Note: the PDK is modified. The flow below ran on IHP SG13G2 with a modified .lib file, in which the cells' delays, pin capacitances and power were randomly rescaled. The results are therefore not those of the original IHP SG13G2. The other PDK files (.lef, .gds, wire RC) are unchanged.

File: src/rtl/shift_reg_pkg.sv
// shift_reg_pkg
//   Shared constants for the universal shift register: the mode select
//   width and the 3-bit operation encodings. Encoding 3'b111 is reserved
//   and decodes as HOLD.
package shift_reg_pkg;

    localparam int MODE_W = 3;

    localparam logic [MODE_W-1:0] MODE_HOLD = 3'b000;
    localparam logic [MODE_W-1:0] MODE_LOAD = 3'b001;
    localparam logic [MODE_W-1:0] MODE_SHL  = 3'b010;
    localparam logic [MODE_W-1:0] MODE_SHR  = 3'b011;
    localparam logic [MODE_W-1:0] MODE_ROL  = 3'b100;
    localparam logic [MODE_W-1:0] MODE_ROR  = 3'b101;
    localparam logic [MODE_W-1:0] MODE_ASR  = 3'b110;

endpackage

File: src/rtl/shift_reg_univ.sv
// shift_reg_univ
//   Parametrised universal register with mode-selected load, shift, rotate
//   and arithmetic shift, plus an autonomous LSB-first serialiser burst.
//
// Ports
//   clk      rising-edge clock
//   clr      synchronous active-high reset; highest priority
//   ce       clock enable; low freezes q, burst counter and busy
//   mode     operation select (shift_reg_pkg MODE_*)
//   d        parallel load data (also the burst payload)
//   sin_lsb  serial input into q[0] on SHL
//   sin_msb  serial input into q[WIDTH-1] on SHR and during a burst
//   start    burst request; taken only when idle with ce high
//   q        register contents
//   sout     serial output, always q[0]
//   busy     high while a burst is in progress
//   done     one-cycle pulse on the edge that completes a burst
module shift_reg_univ
    import shift_reg_pkg::*;
#(
    parameter int               WIDTH     = 8,
    parameter logic [WIDTH-1:0] RESET_VAL = '0
) (
    input  logic              clk,
    input  logic              clr,
    input  logic              ce,
    input  logic [MODE_W-1:0] mode,
    input  logic [WIDTH-1:0]  d,
    input  logic              sin_lsb,
    input  logic              sin_msb,
    input  logic              start,
    output logic [WIDTH-1:0]  q,
    output logic              sout,
    output logic              busy,
    output logic              done
);

    localparam int CNT_W = (WIDTH > 2) ? $clog2(WIDTH) : 1;
    localparam logic [CNT_W-1:0] CNT_LAST = CNT_W'(WIDTH - 1);

    logic [WIDTH-1:0] r_q;
    logic [CNT_W-1:0] r_cnt;
    logic             r_busy;
    logic             r_done;
    logic             w_last;

    // The burst's final shift happens on the edge where the counter already
    // holds WIDTH-1, so busy covers exactly WIDTH ce-qualified cycles.
    assign w_last = r_busy && (r_cnt == CNT_LAST);

    always_ff @(posedge clk) begin
        if (clr) begin
            r_q    <= RESET_VAL;
            r_cnt  <= '0;
            r_busy <= 1'b0;
        end else if (ce) begin
            if (r_busy) begin
                // Mode and start are ignored while serialising.
                r_q <= {sin_msb, r_q[WIDTH-1:1]};
                if (w_last) begin
                    r_busy <= 1'b0;
                    r_cnt  <= '0;
                end else begin
                    r_cnt <= r_cnt + 1'b1;
                end
            end else if (start) begin
                r_q    <= d;
                r_busy <= 1'b1;
                r_cnt  <= '0;
            end else begin
                case (mode)
                    MODE_LOAD: r_q <= d;
                    MODE_SHL:  r_q <= {r_q[WIDTH-2:0], sin_lsb};
                    MODE_SHR:  r_q <= {sin_msb, r_q[WIDTH-1:1]};
                    MODE_ROL:  r_q <= {r_q[WIDTH-2:0], r_q[WIDTH-1]};
                    MODE_ROR:  r_q <= {r_q[0], r_q[WIDTH-1:1]};
                    MODE_ASR:  r_q <= {r_q[WIDTH-1], r_q[WIDTH-1:1]};
                    default:   r_q <= r_q;
                endcase
            end
        end
    end

    // done self-clears on every edge regardless of ce; an aborted burst
    // never reaches w_last with clr low, so it produces no pulse.
    always_ff @(posedge clk) begin
        if (clr) begin
            r_done <= 1'b0;
        end else begin
            r_done <= ce && w_last;
        end
    end

    assign q    = r_q;
    assign sout = r_q[0];
    assign busy = r_busy;
    assign done = r_done;

endmodule

File: config.mk
export PLATFORM = ihp-sg13g2
export DESIGN_NAME = shift_reg_univ
export DESIGN_NICKNAME = d
export VERILOG_FILES = /design/src/rtl/shift_reg_pkg.sv /design/src/rtl/shift_reg_univ.sv
export SDC_FILE = /design/constraint.sdc
export NUM_CORES = 1
export LEC_CHECK = 0
export BUFFER_PORTS_ARGS = -buffer_cell sg13g2_buf_2
export CAP_MARGIN = 20
export CORE_AREA = 20 20 83 86
export DETAILED_ROUTE_END_ITERATION = 8
export DIE_AREA = 0 0 103 106
export LIB_FILES = /design/modified/sg13g2_stdcell_typ_1p20V_25C.lib
export PLACE_DENSITY = 0.61
export SETUP_SLACK_MARGIN = 0.4
export SKIP_CTS_REPAIR_TIMING = 1
export SYNTH_ARGS = -nofsm -noshare
export SYNTH_HDL_FRONTEND = slang
export SYNTH_SLANG_ARGS = --single-unit
File: constraint.sdc
create_clock -name clk -period 0.85 [get_ports clk]
set_input_delay 0.17 -clock clk [delete_from_list [all_inputs] [get_ports clk]]
set_output_delay 0.17 -clock clk [all_outputs]
set_load 0.02 [all_outputs]
File: ihp-sg13g2_excerpts/config.mk
# From ihp-sg13g2/config.mk (excerpt)
# A value set with ?= is a default, which the design's own settings replace.
export DONT_USE_CELLS += \
sg13g2_lgcp_1 \
sg13g2_sighold \
sg13g2_slgcp_1 \
sg13g2_dfrbp_2
export CORE_MARGIN ?= 17.5
export PLACE_DENSITY ?= 0.65
export MIN_ROUTING_LAYER    ?= Metal2
export MAX_ROUTING_LAYER    ?= Metal5
File: ihp-sg13g2_excerpts/tech.lef
# From ihp-sg13g2/lef/sg13g2_tech.lef (excerpt)
LAYER Metal2
  TYPE ROUTING ;
  DIRECTION VERTICAL ;
  PITCH 0.48 ;
  WIDTH 0.20 ;
END Metal2
LAYER Metal3
  TYPE ROUTING ;
  DIRECTION HORIZONTAL ;
  PITCH 0.42 ;
  WIDTH 0.20 ;
END Metal3
LAYER Metal4
  TYPE ROUTING ;
  DIRECTION VERTICAL ;
  PITCH 0.48 ;
  WIDTH 0.20 ;
END Metal4
LAYER Metal5
  TYPE ROUTING ;
  DIRECTION HORIZONTAL ;
  PITCH 0.42 ;
  WIDTH 0.20 ;
END Metal5
# From ihp-sg13g2/lef/sg13g2_stdcell.lef (excerpt)
SITE CoreSite
  CLASS CORE ;
  SIZE 0.48 BY 3.78 ;
END CoreSite
File: ihp-sg13g2_excerpts/setRC.tcl
# From ihp-sg13g2/setRC.tcl (excerpt)
# kohm/um and pF/um, for estimates until the routed wires are extracted.
set_layer_rc -layer Metal2 -resistance 2.53519E-03 -capacitance 1.69121E-04
set_layer_rc -layer Metal3 -resistance 1.54329E-03 -capacitance 1.82832E-04
set_layer_rc -layer Metal4 -resistance 6.31424E-04 -capacitance 1.66454E-04
set_layer_rc -layer Metal5 -resistance 6.84051E-04 -capacitance 8.57431E-05
set_wire_rc -signal -resistance 2.07259E-03 -capacitance 1.73072E-04
set_wire_rc -clock -resistance 2.48603E-03 -capacitance 1.44812E-04
File: ihp-sg13g2_excerpts/modified/cells.lib
/* Modified .lib (not the original IHP SG13G2 values) */
/* Excerpt of the modified library that the flow read. Cells: for some kinds of gate, the type with
   the most instances after synthesis. It also covers part of the worst setup path after layout.
   Delay tables are given for some arcs of that path, cut to the rows and columns near its slews and
   loads. The other tables are samples, cut to their first index points. Other cells, attributes and
   tables are omitted. */
/* /design/modified/sg13g2_stdcell_typ_1p20V_25C.lib (modified) */
library (sg13g2_stdcell_typ_1p20V_25C) {
  delay_model : table_lookup;
  capacitive_load_unit (1,pf);
  leakage_power_unit : "1pW";
  time_unit : "1ns";
  voltage_unit : "1V";
  nom_voltage : 1.2;
  power_lut_template (POWER_7x7ds1) {
    variable_1 : input_transition_time;
    variable_2 : total_output_net_capacitance;
  }
  lu_table_template (TIMING_DELAY_7x7ds1) {
    variable_1 : input_net_transition;
    variable_2 : total_output_net_capacitance;
  }
  power_lut_template (passive_POWER_7x1ds1) {
    variable_1 : input_transition_time;
  }
  cell (sg13g2_a221oi_1) {
    area : 14.5152;
    cell_leakage_power : 129.442;
    pin (Y) {
      direction : "output";
      function : "!((A1*A2)+(B1*B2)+C1)";
      timing () {
        related_pin : "A1";
        timing_sense : negative_unate;
        timing_type : combinational;
        cell_rise (TIMING_DELAY_7x7ds1) {
          index_1 ("0.0186, 0.0966, 0.174");
          index_2 ("0.001, 0.0234, 0.039");
          values ( \
            "0.123876, 0.356526, 0.516108", \
            "0.156759, 0.391848, 0.551827", \
            "0.179581, 0.418473, 0.578792" \
          );
        }
      }
      internal_power () {
        related_pin : "C1";
        rise_power (POWER_7x7ds1) {
          index_1 ("0.0186, 0.0966, 0.174");
          index_2 ("0.001, 0.0234");
          values ( \
            "0.00314908, 0.00341311", \
            "0.00302801, 0.00321117", \
            "0.00314174, 0.00321535" \
          );
        }
      }
    }
    pin (A1) {
      direction : "input";
      capacitance : 0.0024919;
      rise_capacitance : 0.00247065;
      fall_capacitance : 0.00251315;
    }
    pin (A2) {
      direction : "input";
      capacitance : 0.00252207;
      rise_capacitance : 0.00256264;
      fall_capacitance : 0.00248152;
    }
    pin (B1) {
      direction : "input";
      capacitance : 0.00245661;
      rise_capacitance : 0.00244962;
      fall_capacitance : 0.00246359;
    }
    pin (B2) {
      direction : "input";
      capacitance : 0.0025373;
      rise_capacitance : 0.00259161;
      fall_capacitance : 0.00248299;
    }
    pin (C1) {
      direction : "input";
      capacitance : 0.00239896;
      rise_capacitance : 0.00246403;
      fall_capacitance : 0.00233388;
    }
  }
  cell (sg13g2_and2_1) {
    area : 9.072;
    cell_leakage_power : 141.738;
    pin (X) {
      direction : "output";
      function : "(A*B)";
      timing () {
        related_pin : "A";
        timing_sense : positive_unate;
        timing_type : combinational;
        cell_rise (TIMING_DELAY_7x7ds1) {
          index_1 ("0.0186, 0.0966, 0.174");
          index_2 ("0.001, 0.0234, 0.039");
          values ( \
            "0.0682864, 0.139134, 0.184149", \
            "0.101442, 0.173292, 0.218228", \
            "0.123199, 0.195901, 0.241069" \
          );
        }
      }
    }
    pin (A) {
      direction : "input";
      capacitance : 0.00279682;
      rise_capacitance : 0.00279881;
      fall_capacitance : 0.00279481;
    }
    pin (B) {
      direction : "input";
      capacitance : 0.00278973;
      rise_capacitance : 0.00284845;
      fall_capacitance : 0.00273101;
    }
  }
  cell (sg13g2_buf_4) {
    area : 14.5152;
    cell_leakage_power : 283.377;
    pin (X) {
      direction : "output";
      function : "A";
      timing () {
        related_pin : "A";
        timing_sense : positive_unate;
        timing_type : combinational;
        cell_rise (TIMING_DELAY_7x7ds1) {
          index_1 ("0.0186, 0.0966");
          index_2 ("0.001, 0.0936");
          values ( \
            "0.0857439, 0.177231", \
            "0.1362, 0.229118" \
          );
        }
      }
    }
    pin (A) {
      direction : "input";
      capacitance : 0.00440556;
      rise_capacitance : 0.00459245;
      fall_capacitance : 0.00421868;
    }
  }
  cell (sg13g2_buf_8) {
    area : 23.5872;
    pin (X) {
      direction : "output";
      function : "A";
      timing () {
        related_pin : "A";
        timing_sense : positive_unate;
        timing_type : combinational;
        cell_rise (TIMING_DELAY_7x7ds1) {
          index_1 ("0.0186, 0.0966");
          index_2 ("0.001, 0.1872");
          values ( \
            "0.0676032, 0.15574", \
            "0.113351, 0.202911" \
          );
        }
      }
    }
    pin (A) {
      direction : "input";
      capacitance : 0.0101933;
      rise_capacitance : 0.0103635;
      fall_capacitance : 0.010023;
    }
  }
  cell (sg13g2_dfrbpq_1) {
    area : 48.9888;
    cell_leakage_power : 765.774;
    pin (Q) {
      direction : "output";
      function : "IQ";
    }
    pin (CLK) {
      direction : "input";
      capacitance : 0.00279738;
      rise_capacitance : 0.00299904;
      fall_capacitance : 0.0025621;
      internal_power () {
        rise_power (passive_POWER_7x1ds1) {
          index_1 ("0.0186, 0.0966, 0.174");
          values ( \
            "0.0086165, 0.00831519, 0.00833578" \
          );
        }
      }
    }
    pin (D) {
      direction : "input";
      capacitance : 0.00143382;
      rise_capacitance : 0.00142363;
      fall_capacitance : 0.00144402;
    }
    pin (RESET_B) {
      direction : "input";
      capacitance : 0.00513753;
      rise_capacitance : 0.00514756;
      fall_capacitance : 0.00512916;
    }
    ff (IQ,IQN) {
      clear : "RESET_B'";
      clocked_on : "CLK";
      next_state : "D";
    }
  }
  cell (sg13g2_dfrbpq_2) {
    area : 50.8032;
    pin (Q) {
      direction : "output";
      function : "IQ";
      timing () {
        related_pin : "CLK";
        timing_sense : non_unate;
        timing_type : rising_edge;
        cell_rise (TIMING_DELAY_7x7ds1) {
          index_1 ("0.0966, 0.174");
          index_2 ("0.001, 0.0468");
          values ( \
            "0.14967, 0.202053", \
            "0.168422, 0.220793" \
          );
        }
      }
    }
    pin (CLK) {
      direction : "input";
      capacitance : 0.00280685;
      rise_capacitance : 0.00300886;
      fall_capacitance : 0.00257117;
    }
    pin (D) {
      direction : "input";
      capacitance : 0.00143751;
      rise_capacitance : 0.00142746;
      fall_capacitance : 0.00144757;
    }
    pin (RESET_B) {
      direction : "input";
      capacitance : 0.00518203;
      rise_capacitance : 0.00519249;
      fall_capacitance : 0.00517331;
    }
    ff (IQ,IQN) {
      clear : "RESET_B'";
      clocked_on : "CLK";
      next_state : "D";
    }
  }
  cell (sg13g2_inv_1) {
    area : 5.4432;
    cell_leakage_power : 90.0946;
    pin (Y) {
      direction : "output";
      function : "!(A)";
      timing () {
        related_pin : "A";
        timing_sense : negative_unate;
        timing_type : combinational;
        cell_rise (TIMING_DELAY_7x7ds1) {
          index_1 ("0.0186, 0.0966");
          index_2 ("0.001, 0.0234");
          values ( \
            "0.0141896, 0.0585789", \
            "0.027485, 0.0878915" \
          );
        }
      }
    }
    pin (A) {
      direction : "input";
      capacitance : 0.00272408;
      rise_capacitance : 0.00277324;
      fall_capacitance : 0.00267492;
    }
  }
  cell (sg13g2_mux2_1) {
    area : 18.144;
    cell_leakage_power : 256.193;
    pin (X) {
      direction : "output";
      function : "(!S*A0)+(S*A1)";
      timing () {
        related_pin : "A0";
        timing_sense : positive_unate;
        timing_type : combinational;
        cell_rise (TIMING_DELAY_7x7ds1) {
          index_1 ("0.0186, 0.0966, 0.174");
          index_2 ("0.001, 0.0234, 0.039");
          values ( \
            "0.0528785, 0.100146, 0.129856", \
            "0.0766482, 0.124138, 0.153913", \
            "0.0928234, 0.140911, 0.170782" \
          );
        }
      }
    }
    pin (A0) {
      direction : "input";
      capacitance : 0.00233566;
      rise_capacitance : 0.00237133;
      fall_capacitance : 0.00229999;
    }
    pin (A1) {
      direction : "input";
      capacitance : 0.00242307;
      rise_capacitance : 0.0024586;
      fall_capacitance : 0.00238755;
    }
    pin (S) {
      direction : "input";
      capacitance : 0.00424226;
      rise_capacitance : 0.00428114;
      fall_capacitance : 0.00420339;
    }
  }
  cell (sg13g2_nand2b_1) {
    area : 9.072;
    cell_leakage_power : 182.638;
    pin (Y) {
      direction : "output";
      function : "!(!A_N*B)";
      timing () {
        related_pin : "A_N";
        timing_sense : positive_unate;
        timing_type : combinational;
        cell_rise (TIMING_DELAY_7x7ds1) {
          index_1 ("0.0186, 0.0966");
          index_2 ("0.001, 0.0234, 0.039");
          values ( \
            "0.0395883, 0.0893479, 0.122424", \
            "0.0649352, 0.115129, 0.148347" \
          );
        }
      }
      internal_power () {
        related_pin : "B";
        rise_power (POWER_7x7ds1) {
          index_1 ("0.0186, 0.0966, 0.174");
          index_2 ("0.001, 0.0234");
          values ( \
            "0.00197597, 0.00212406", \
            "0.00183605, 0.00199648", \
            "0.00196215, 0.00193813" \
          );
        }
      }
    }
    pin (A_N) {
      direction : "input";
      capacitance : 0.00255609;
      rise_capacitance : 0.00259019;
      fall_capacitance : 0.00252198;
    }
    pin (B) {
      direction : "input";
      capacitance : 0.00344892;
      rise_capacitance : 0.00358383;
      fall_capacitance : 0.00331403;
    }
  }
  cell (sg13g2_nor2_1) {
    area : 7.2576;
    cell_leakage_power : 68.8265;
    pin (Y) {
      direction : "output";
      function : "!(A+B)";
      timing () {
        related_pin : "A";
        timing_sense : negative_unate;
        timing_type : combinational;
        cell_rise (TIMING_DELAY_7x7ds1) {
          index_1 ("0.0186, 0.0966");
          index_2 ("0.001, 0.0234, 0.039");
          values ( \
            "0.0444648, 0.183292, 0.278458", \
            "0.0695472, 0.216282, 0.311768" \
          );
        }
      }
    }
    pin (A) {
      direction : "input";
      capacitance : 0.00316231;
      rise_capacitance : 0.00313267;
      fall_capacitance : 0.00319195;
    }
    pin (B) {
      direction : "input";
      capacitance : 0.00303582;
      rise_capacitance : 0.00311248;
      fall_capacitance : 0.00295915;
    }
  }
  cell (sg13g2_o21ai_1) {
    area : 9.072;
    cell_leakage_power : 155.767;
    pin (Y) {
      direction : "output";
      function : "!((A1+A2)*B1)";
      timing () {
        related_pin : "A1";
        timing_sense : negative_unate;
        timing_type : combinational;
        cell_rise (TIMING_DELAY_7x7ds1) {
          index_1 ("0.0186, 0.0966");
          index_2 ("0.001, 0.0234");
          values ( \
            "0.0501311, 0.16772", \
            "0.0715112, 0.192024" \
          );
        }
      }
    }
    pin (A1) {
      direction : "input";
      capacitance : 0.00370871;
      rise_capacitance : 0.0038106;
      fall_capacitance : 0.00360681;
    }
    pin (A2) {
      direction : "input";
      capacitance : 0.00367466;
      rise_capacitance : 0.00388029;
      fall_capacitance : 0.00346903;
    }
    pin (B1) {
      direction : "input";
      capacitance : 0.00353059;
      rise_capacitance : 0.00362958;
      fall_capacitance : 0.0034316;
    }
  }
  cell (sg13g2_tiehi) {
    area : 7.2576;
    cell_leakage_power : 75.4859;
    pin (L_HI) {
      direction : "output";
      function : "1";
    }
  }
  cell (sg13g2_xor2_1) {
    area : 14.5152;
    cell_leakage_power : 205.147;
    pin (X) {
      direction : "output";
      function : "(A^B)";
      timing () {
        related_pin : "A";
        timing_sense : non_unate;
        timing_type : combinational;
        cell_rise (TIMING_DELAY_7x7ds1) {
          index_1 ("0.0186, 0.0966");
          index_2 ("0.001, 0.0234, 0.039");
          values ( \
            "0.0534408, 0.173507, 0.25574", \
            "0.079479, 0.203628, 0.286129" \
          );
        }
      }
    }
    pin (A) {
      direction : "input";
      capacitance : 0.00586018;
      rise_capacitance : 0.00592992;
      fall_capacitance : 0.00579042;
    }
    pin (B) {
      direction : "input";
      capacitance : 0.00523832;
      rise_capacitance : 0.00532111;
      fall_capacitance : 0.00515554;
    }
  }
}
(results with the modified .lib)
======== Cells and area after synthesis, for the excerpt's cell types ========
cells by type
  cell              number  area (µm²)
  a221oi_1          17      246.8
  dfrbpq_1          13      636.9
  inv_1             10      54.4
  nand2b_1          9       81.6
  nor2_1            8       58.1
  o21ai_1           5       45.4
  buf_4             2       29.0
  and2_1            2       18.1
  mux2_1            1       18.1
  xor2_1            1       14.5
  tiehi             1       7.3
  other types (13)  28      275.6
  total             97      1485.8

======== Slew, load and delay along the final worst setup path ========
Loads are pin plus wire capacitance. Wire resistance can move a delay away from a plain table lookup.
start of the path
  path type ............................... flip-flop to output port
  launch clock arrival .................... 0.2238 ns
arc by arc
  cell      timing arc  edge in and out  input wire delay (ns)  input transition (ns)  fanout  output load (pF)  cell delay (ns)
  dfrbpq_2  CLK to Q    rise to rise     0.0000                 0.1052                 6       0.0362            0.1915
  buf_4     A to X      rise to rise     0.0008                 0.0613                 7       0.0452            0.1570
  buf_8     A to X      rise to rise     0.0003                 0.0734                 1       0.0238            0.1106
end of the path
  arrival time ............................ 0.6843 ns
  data required time ...................... 0.6800 ns
  path slack .............................. -0.0043 ns

(results with the modified .lib)
==> flow_metrics.env <==
export IMPL_antenna_cells=0
export IMPL_max_cap_viol_count=0
export IMPL_switching_power_w=0.000311
export IMPL_critPathKind="register to primary output"
export IMPL_synth_avg_cell_area_um2=15.3
export IMPL_synth_mux_area_fraction_pct=1.22
export IMPL_port_buffers=27
export IMPL_swShare_pct=25.1
export IMPL_setup_viol=2
export IMPL_yosys_area_share_simple_pct=23.8
export IMPL_insertion_delay_ns=0.22
export IMPL_worst_setup_path_start_kind="register"
export IMPL_slew_limit_headroom_pct=93.1
export IMPL_fillers=221
export IMPL_path_cells="buf_4, buf_8"
export IMPL_fin_crit_sh_pct=101
export IMPL_maxSlewViolCount=0
export IMPL_gr_total_overflow=0
export IMPL_die_h_um=106
export IMPL_drive_above_1_share_pct=34.6
export IMPL_synth_xor_area_share_pct=0.977
export IMPL_combPwrFrac_pct=25.2
export IMPL_drt_initial_drc_count=52
export IMPL_ys_types=24
export IMPL_cp_slowest_stage_delay_ns=0.19
export IMPL_worst_path_buf_inv=2
export IMPL_internal_power_w=0.000930
export IMPL_cts_clk_slew_worst_paths_ns=0.11
export IMPL_yosys_top_cells_area="dfrbpq_1 (43%), a221oi_1 (17%), nand2b_1 (5.5%), nor2_1 (3.9%), inv_1 (3.7%)"
export IMPL_power_w=0.00124
export IMPL_p_leak_nw=131
export IMPL_start_util_pct=39.4
export IMPL_metal2Wirelength_um=1890
export IMPL_clkPwrFrac_pct=17.8
export IMPL_cts_made_buffers=3
export IMPL_status="finished with violations"
export IMPL_crit_path_end_kind="primary output"
export IMPL_grt_pass1_vias=893
export IMPL_synthCells=97
export IMPL_peakVddDrop_mv=5.29
export IMPL_cts_tree="done"
export IMPL_mostFrequentLayoutCell="buf_2"
export IMPL_area_growth_pct=52.5
export IMPL_dr_total_vias=882
export IMPL_num_tap_cells=0
export IMPL_ys_seq_elements=13
export IMPL_fin_crit_ns=0.854
export IMPL_path_max_fanout=7
export IMPL_postRouteAntennaNets=0
export IMPL_yosys_warnings=1
export IMPL_holdCritPathClass="input pin to register"
export IMPL_die_w_um=103
export IMPL_grt_util_all_layers_pct=4.44
export IMPL_most_common_layout_cells="buf_2 (22), a221oi_1 (17), buf_8 (16), buf_1 (16), tiehi (13)"
export IMPL_hold_viol_final=0
export IMPL_finalClockSkew_ns=0.0104
export IMPL_powerDensity_nw_per_um2=548
export IMPL_routedWlPerCell_um=21.3
export IMPL_place_hpwl_um=2710
export IMPL_grt_max_degree=9
export IMPL_die_area_um2=10900
export IMPL_synth_compound_area_share_pct=23.4
export IMPL_drcViolationCount=0
export IMPL_setup_ws_ns=-0.00431
export IMPL_fp_coreArea_um2=3770
export IMPL_dr_wl_metal4_um=59
export IMPL_rows=16
export IMPL_ys_seq_area_share_pct=42.9
export IMPL_vias_per_cell=5.55
export IMPL_synth_area_leader_cell="dfrbpq_1"
export IMPL_dp_cells=148
export IMPL_tightest_slew_ns=0.173
export IMPL_critPathSlowestCell="dfrbpq_2"
export IMPL_ios=28
export IMPL_wl_metal3_um=1430
export IMPL_stdcell_count=159
export IMPL_nets=177
export IMPL_netlist_area_leader_share_pct=42.9
export IMPL_syn_area_um2=1490
export IMPL_clockBufferDepth=2
export IMPL_crit_required_ns=0.68
export IMPL_drv_fanout=0
export IMPL_postRouteWirelength_um=3390
export IMPL_cts_sinks=13
export IMPL_drtPass1Iterations=4
export IMPL_rsz0062_at_grt="true"
export IMPL_seqPwrFrac_pct=57.0
export IMPL_root_buffer="buf_2"
export IMPL_place_congestion=0.495
export IMPL_synth_comb_area_leader="simple AND/OR/NAND/NOR gates"
export IMPL_critical_path_top_delay_family="buffers and inverters"
export IMPL_antenna_found_initial=0
export IMPL_grt_pass1_wl_um=5380
export IMPL_violations="setup timing"
export IMPL_crit_arrival_ns=0.68
export IMPL_fmax_mhz=1170
export IMPL_h_tree_depth=1
==> cell families after synthesis <==
kind of cell | Yosys count
compound gates | 27
xor+xnor | 1
buf+inv | 15
flops | 13
mux | 1
other cells | 1
simple gates | 39
==> metal layers <==
layer   share of wire (%)  GRT usage (%)
Metal3                 42           6.39
Metal4                1.7              0
Metal2                 56           12.3
Metal5                  0              0
==> cells in the mapped netlist, drive strengths merged <==
library cell	number
a21o	1
a221oi	17
a22oi	4
and2	2
and3	1
buf	5
dfrbpq	13
inv	10
mux2	1
nand2	7
nand2b	9
nand3	1
nand4	2
nor2	9
nor2b	4
nor3	4
o21ai	5
tiehi	1
xor2	1
==> power by group through the flow <==
| stage | Sequential [W] | Clock, W | Combinational, W |
|---|---|---|---|
| 2_1_floorplan | 0.000727 | 0 | 0.000128 |
| 3_3_place_gp | 0.000713 | 0 | 0.000232 |
| 3_5_place_dp | 0.000713 | 0 | 0.000235 |
| 4_1_cts | 0.000695 | 0.000227 | 0.000236 |
| 5_1_grt | 0.000711 | 0.000249 | 0.000341 |
| 6_report | 0.000708 | 0.000221 | 0.000313 |
==> registers in the layout, indices dropped and copies added (netlist names) <==
| name | flops |
|---|---|
| q | 8 |
| busy | 1 |
| r_cnt | 3 |
| done | 1 |
==> through the flow <==
step	worst slack, ns	utilization (%)	instance area, um2	hold WS [ns]	setup TNS [ns]
6_report	-0.00431	60.0	2270	0.156	-0.00694
2_1_floorplan	0.0282	-	1630	0.220	0
5_1_grt	-0.0913	60.0	2270	0.157	-0.412
4_1_cts	-0.133	52.0	1960	0.153	-0.163
3_3_place_gp	-0.249	51.0	1930	0.246	-1.59
3_5_place_dp	-0.264	51.0	1930	0.251	-1.79
==> area by class of cell <==
class | instances | area, um2 | share of cell area, %
Timing Repair Buffer | 51 | 671 | 29.6
Clock buffer | 4 | 36.3 | 1.60
Inverter | 10 | 59.9 | 2.64
Tie cell | 13 | 94.3 | 4.16
Multi-Input combinational cell | 68 | 755 | 33.3
Sequential cell | 13 | 650 | 28.7
==> final timing paths <==
| check | from | end | slack [ns] | depth (start not counted) |
|---|---|---|---|---|
| setup reg to reg | busy | q[6] | -0.004 | 4 |
| hold / removal | clr | r_cnt[0] | 0.16 | 2 |
| setup / recovery | busy | busy | -0.004 | 2 |
| hold reg to reg | q[4] | q[4] | 0.27 | 2 |
Power figures use the tool's default switching activity.
